### src/rtl/mock_ram.sv
// mock_ram: byte-wide 256-entry responder RAM on the CPU memory bus.
// CPU accesses are qualified by a rising edge of the shared slave clock clk_in,
// detected in the clk_qzt domain. A loader port streams a program image into
// memory while the CPU bus is not serviced.
// Optional feature macro: MOCK_RAM_CLEAR_EN -- zero-fills all of memory after reset.
module mock_ram #(
  parameter int unsigned DATA_W = 8,
  parameter int unsigned ADDR_W = 8
) (
  input  logic              clk_qzt,
  input  logic              reset,
  input  logic              en,
  input  logic              clk_in,
  input  logic [ADDR_W-1:0] addr,
  input  logic [DATA_W-1:0] wr_data,
  input  logic              write_en,
  output logic [DATA_W-1:0] rd_data,
  input  logic              ld_start,
  input  logic [ADDR_W-1:0] ld_addr,
  input  logic              ld_valid,
  input  logic [DATA_W-1:0] ld_byte,
  input  logic              ld_last,
  output logic              ld_ready,
  output logic              busy,
  output logic [ADDR_W-1:0] dbg_ptr
);

`ifdef MOCK_RAM_CLEAR_EN
  typedef enum logic [1:0] {ST_IDLE, ST_LOAD, ST_CLEAR} state_t;
  localparam state_t RESET_STATE = ST_CLEAR;
`else
  typedef enum logic [1:0] {ST_IDLE, ST_LOAD} state_t;
  localparam state_t RESET_STATE = ST_IDLE;
`endif

  localparam int unsigned DEPTH = 1 << ADDR_W;

  state_t              state;
  logic                clk_in_old;
  logic                step;
  logic [ADDR_W-1:0]   ptr;
  logic [DATA_W-1:0]   mem [DEPTH];

  logic                mem_we;
  logic [ADDR_W-1:0]   mem_wa;
  logic [DATA_W-1:0]   mem_wd;

  assign step     = en & clk_in & ~clk_in_old;
  assign ld_ready = (state == ST_LOAD);
  assign busy     = (state != ST_IDLE);
  assign dbg_ptr  = ptr;

  // Single memory write port: CPU write in IDLE, loader byte in LOAD, zero in CLEAR.
  // Reset masks every write so an aborted load/clear stops on the reset cycle.
  always_comb begin
    mem_we = 1'b0;
    mem_wa = addr;
    mem_wd = wr_data;
    if (!reset) begin
      case (state)
        ST_IDLE: begin
          // A step coinciding with ld_start is dropped entirely.
          if (!ld_start && step && write_en) begin
            mem_we = 1'b1;
          end
        end
        ST_LOAD: begin
          if (ld_valid) begin
            mem_we = 1'b1;
            mem_wa = ptr;
            mem_wd = ld_byte;
          end
        end
`ifdef MOCK_RAM_CLEAR_EN
        ST_CLEAR: begin
          mem_we = 1'b1;
          mem_wa = ptr;
          mem_wd = '0;
        end
`endif
        default: ;
      endcase
    end
  end

  // Storage array; contents are never touched by reset directly.
  always_ff @(posedge clk_qzt) begin
    if (mem_we) begin
      mem[mem_wa] <= mem_wd;
    end
  end

  // Control FSM: step edge tracking, read data register, load/clear pointer.
  always_ff @(posedge clk_qzt) begin
    if (reset) begin
      state      <= RESET_STATE;
      clk_in_old <= 1'b0;
      rd_data    <= '0;
      ptr        <= '0;
    end else begin
      clk_in_old <= clk_in;
      case (state)
        ST_IDLE: begin
          if (ld_start) begin
            state <= ST_LOAD;
            ptr   <= ld_addr;
          end else if (step) begin
            // Read-before-write: the old contents are returned on a write step.
            rd_data <= mem[addr];
          end
        end
        ST_LOAD: begin
          if (ld_valid) begin
            ptr <= ptr + ADDR_W'(1);
            if (ld_last) begin
              state <= ST_IDLE;
            end
          end
        end
`ifdef MOCK_RAM_CLEAR_EN
        ST_CLEAR: begin
          ptr <= ptr + ADDR_W'(1);
          if (ptr == '1) begin
            state <= ST_IDLE;
          end
        end
`endif
        default: state <= ST_IDLE;
      endcase
    end
  end

endmodule

### config.mk
export PLATFORM = asap7
export DESIGN_NAME = mock_ram
export DESIGN_NICKNAME = d
export VERILOG_FILES = /design/src/rtl/mock_ram.sv
export SDC_FILE = /design/constraint.sdc
export NUM_CORES = 2
export LEC_CHECK = 0
export ABC_CLOCK_PERIOD_IN_PS = 890
export BUFFER_PORTS_ARGS = -buffer_cell BUFx2_ASAP7_75t_R
export CORE_MARGIN = 3
export CORE_UTILIZATION = 30
export CORNER = WC
export DETAILED_ROUTE_END_ITERATION = 16
export SETUP_SLACK_MARGIN = 30.0
export SLEW_MARGIN = 30
export SYNTH_ARGS = -nofsm -noshare
export SYNTH_HDL_FRONTEND = slang
export SYNTH_SLANG_ARGS = --single-unit
### constraint.sdc
# times in ps, capacitances in fF
create_clock -name clk_qzt -period 890 [get_ports clk_qzt]
set_input_delay 178 -clock clk_qzt [delete_from_list [all_inputs] [get_ports clk_qzt]]
set_output_delay 178 -clock clk_qzt [all_outputs]
set_load 5 [all_outputs]
# Word level (Yosys, flattened, before mapping)
# Memory sizes are Yosys's and may differ from the RTL's. A register that Yosys moved wholly into a read port is not among the register bits.
# Cells that the tools add are included.
[word_totals]
ff_bits = 11
latchBits = 0
ramBits = 2048
rom_bits = 0
input_bits = 40
out_inout_bits = 18
elab_cells = 41
n_memories = 1
[memory_table]
columns = ["name", "depth", "width", "read_ports", "rd_ports_with_merged_regs", "write_ports", "line", "rtl"]
rows = [
  ["mem", 256, 8, 1, 1, 1, "42", "logic [DATA_W-1:0] mem [DEPTH];"],
]
[op_classes]
n_addsub = 1
multipliers = 0
div_mod_pow = 0
order_cmp = 0
n_eq_ne = 4
shift = 0
muxes = 19
n_bitwise = 4
n_reduce_logical = 9
[op_table]
columns = ["op", "n"]
rows = [
  ["8-bit 2-to-1 mux", 8],
  ["8-bit case mux with 2 select lines", 1],
  ["3-bit AND reduction", 3],
  ["8-bit by 1-bit adder with 8-bit output (second input constant)", 1],
  ["2-bit 2-to-1 mux", 3],
  ["2-bit inequality test (second input constant)", 3],
  ["1-bit 2-to-1 mux", 5],
  ["2-bit case mux with 2 select lines", 1],
  ["2-bit nonzero test", 2],
  ["1-bit AND", 2],
  ["2-bit by 1-bit equality test with 1-bit output (second input constant)", 1],
  ["1-bit logical AND", 2],
  ["2-bit logical NOT", 1],
  ["1-bit NOT", 2],
  ["1-bit case mux with 2 select lines", 1],
  ["1-bit logical NOT", 1],
]

# Depth between registers and ports, before layout
[logic_depth]
word_depth = 9
mapped_depth = 13
mapped_depth_nobuf = 8

# Least setup slack after synthesis
# OpenSTA, ideal clock, no wires.
[synth_path]
path_type = "in2reg"
startpoint = "input ld_valid"
endpoint = "memory mem[148][5]"
setup_time_ps = 28.3
t_arrival_ps = 610.5
required_ps = 861.7
path_slack_ps = 251.1
path_stages = 12
n_path_buf = 4
path_cell_list = "INVx1 OR3x1 BUFx3 OR3x1 AND2x2 OR2x2 BUFx4f OR2x2 BUFx3 BUFx4f NAND2x1 OA21x2"
[synth_between]
elab_chain_len = 5
word_cells_on_any_way = 11
classes_between = "mux (11)"
[synth_rtl]
columns = ["item", "line", "rtl"]
rows = [
  ["from (decl)", "20", "input logic ld_valid,"],
  ["1-bit 2-to-1 mux", "68", "if (ld_valid) begin"],
  ["1-bit case mux with 2 select lines", "60", "case (state)"],
  ["1-bit 2-to-1 mux", "59", "if (!reset) begin"],
  ["1-bit 2-to-1 mux", "88", "if (mem_we) begin"],
  ["1-bit 2-to-1 mux (not written as such)", "89", "mem[mem_wa] <= mem_wd;"],
  ["to (decl)", "42", ""],
]
# Parallel ways exist; a longest one is shown, timed or not.

# Final worst setup path
[layout_path]
startpoint = "register state[0]"
endpoint = "memory mem[9][7]"
[layout_between]
elab_chain_len = 5
word_cells_on_any_way = 10
classes_between = "eq/ne (1); mux (8); reduce/logical (1)"
[layout_rtl]
columns = ["item", "line", "rtl"]
rows = [
  ["from (decl)", "38", "state_t state;"],
  ["from (signal assigned)", "96", "state <= RESET_STATE;"],
  ["from (signal assigned)", "105", "state <= ST_LOAD;"],
  ["from (signal assigned)", "116", "state <= ST_IDLE;"],
  ["2-bit by 1-bit equality test with 1-bit output / 2-bit logical NOT (equally long branches)", "60", ""],
  ["1-bit case mux with 2 select lines", "60", ""],
  ["1-bit 2-to-1 mux", "59", ""],
  ["1-bit 2-to-1 mux", "88", ""],
  ["1-bit 2-to-1 mux (not written as such)", "89", ""],
]
# Parallel ways exist; a longest one is shown, timed or not.

==> summary.md <==
| Metric | Value |
|---|---|
| Outcome | `completed` |
| Area of the core | `4800 µm²` |
| Final hold vios | `0` |
| Global route overflow | `0` |
| Max Slew Vio Count | `0` |
| Reg2Reg Setup Slack | `138 ps` |
| Number of diodes | `0` |
| Ys async rst share | `0` |
| CP arrival | `896 ps` |
| Synth top area cells | `DFFHQNx1 42%, NAND2x1 16%, OA21x2 15%, OA211x2 4.9%, OR2x2 3.8%` |
| Nets@finish | `10.3k` |
| CP required | `1035 ps` |
| Clk pin slew, worst setup/hold paths | `21 ps` |
| Post-synthesis sequential area ratio | `0.415` |
| Post-synth top area cell | `DFFHQNx1` |
| Finished Cell Area | `1480 µm²` |
| PwrDens | `3220 nW/µm²` |
| Reg2Reg Launch Point | `state[0]` |
| Initial DRC count | `2,220` |
| IO Port Bufs | `57` |
| Initial Utilization | `0.302` |
| Share of post-route cells with drive strength above 1 | `0.417` |
| Simple-gate area share of the yosys netlist | `0.224` |
| Die ar. | `5700 µm²` |
| Sink Count | `2,066` |
| Pre-CTS setup slack | `37.0 ps` |
| Ports | `58` |
| CTS-repair resized insts | `0` |
| M3 wire len | `17,400 µm` |
| Average size of a mapped cell | `0.132 µm²` |
| Vias in the first global route | `79.3k` |
| CTS Root Cell | `BUFx16f` |
| Cell Area, Synth | `1450 µm²` |
| Worst-margin pin slew | `259 ps` |
| DP HPWL | `24,100 µm` |
| Final non-filler cell total | `11.2k` |
| Layout area overhead | `2.05%` |
| Final clock skew | `22.8 ps` |
| Wire length per cell | `3.34 µm` |
| HP Class | `input pin to flop` |
| Highest fanout seen on the critical path | `16` |
| Setup WS post-layout | `138 ps` |
| Clock Latency Late Sink | `185 ps` |
| Adder-cell area share of the yosys netlist | `0` |
| Top cell type's share of synthesized area | `0.415` |
| TritonCTS buffer count | `122` |
| Largest net degree at the start of global routing | `77` |
| M4 WL | `3490 µm` |
| Crit path launch | `state[0]` |
| Vias | `96.6k` |
| Final wirelength | `37,300 µm` |
| Crit share post-route | `0.845` |
| Crit path kind | `flop to flop` |
| Clk buf depth | `4` |
| Setup violations, final | `0` |
| Placed insts | `10.9k` |
| Min Tclk post-route | `752 ps` |
| Antenna Nets Post-Route | `0` |
| Yosys reg bits | `2,066` |
| Peak supply drop | `0.00195 V` |
| Gr usage total | `0.0746` |
| Final TNS setup | `0 ps` |
| Synth Flop Type | `DFFHQNx1` |
| Die Y | `75.5 µm` |
| YS warnings | `1` |
| # fillers | `20.9k` |
| Number of max-cap violations | `0` |
| CP Capture Type | `flop` |
| Core Rows | `256` |
| Commonest cells in the netlist | `2,625 x NAND2x1, 2,074 x OA21x2, 2,066 x DFFHQNx1, 623 x OR2x2, 604 x OA211x2` |
| RD Place Congestion | `0.576` |
| Hold path start | `reset` |
| Post-CTS Setup Bufs | `0` |
| Hold Buf Count CTS | `0` |
| LEAKAGE | `20,100 nW` |
| Post-synthesis xor/xnor area fraction | `0.000332` |
| Via density | `8.66` |
| DRC | `0` |
| H-Tree Level Count | `3` |
| Yosys cell types | `39` |
| Slew headroom | `0.192` |
| Type of origin of the critical path | `flop` |
| M2 WL | `15,800 µm` |
| Area post-placement | `1410 µm²` |
| Global-route wire length before repair | `52,700 µm` |
| Die width | `75.5 µm` |
| Complex-gate fraction of the synthesized area | `0.276` |
| Gate Count Post-Synth | `11.0k` |
| Largest family of logic cells by synthesized area | `compound AO/OA/AOI/OAI gates` |
| Drt pass-1 iters | `5` |
| Most frequent cell after synthesis | `NAND2x1` |
| Post-synth net total | `11.0k` |
| RSZ-0062 raised after global routing | `no` |
| CTS tree | `built` |
| Max Clock Freq | `1330 MHz` |
final timing paths:
check	endpoint	cells after the start
worst max-delay path	mem[9][7]	9
worst min-delay path	state[0]	2
worst max register to register	mem[9][7]	9
worst min register to register	mem[219][6]	2
where the power goes:
group	internal, mW	switching, mW	total (mW)
Combinational	0.174	0.238	0.424
Sequential	2.21	0.0220	2.24
Clock	1.29	0.799	2.09
metrics by stage:
step	hold slack (ps)	util	total power, mW
global route	19.3	0.308	4.85
finish	36.2	0.308	4.76
global placement	95.5	0.293	2.73
floorplan	93.9	-	2.64
CTS	2.94	0.307	4.77
detailed placement	95.8	0.293	2.73
final cells by class:
cell class	count	area [µm²]	share of cell area
tap	770	22.5	0.0152
sequential	2066	602	0.407
timing repair buffer	393	42.6	0.0288
clock buffer	192	65.2	0.0441
inverter	413	18.5	0.0125
clock inverter	30	2.96	0.00200
multi-input combinational	7292	725	0.490
per-layer routing:
| layer | track usage | vias to the layer above | share of wire |
|---|---|---|---|
| M7 | 0 | - | 0 |
| M6 | 0.000481 | 0 | 0.00067 |
| M5 | 0.00909 | 4 | 0.016 |
| M4 | 0.0174 | 349 | 0.094 |
| M3 | 0.146 | 4874 | 0.47 |
| M2 | 0.189 | 56100 | 0.42 |
| M1 | - | 35300 | - |
worst max-delay path, cell delays in order, from the launching register on:
cell and delay (ps):
DFFHQNx1 139, INVx4 50, AND3x1 73, BUFx6f 47
BUFx6f 41, OR3x1 37, OA21x2 41, OR2x2 84
OR2x2 112, OA21x2 64
sequential cells by signal (all words and copies together) (netlist names):
| signal | flops |
|---|---|
| mem | 2048 |
| state | 1 |
| rd_data | 8 |
| dbg_ptr | 8 |
| clk_in_old | 1 |
cell families (layout without fill, tap and decap cells):
group           after synthesis  after routing
compound gates             3601           3601
xor+xnor                      3              3
buf+inv                    1606           1028
flops                      2066           2066
simple gates               3688           3688
cells in the final DEF, fill, tap and decap left out, drive strengths merged, types with 24 or more instances in the layout:
master and n:
NAND2 2625, OA21 2074, DFFHQN 2066, OR2 623
OA211 604, BUF 585, INV 442, AO21 318
AND2 259, AOI211 195, OAI21 150, OR4 91
AO221 69, OA33 62, OR3 55, AO33 47
OA221 24
Power figures use the tool's default switching activity.
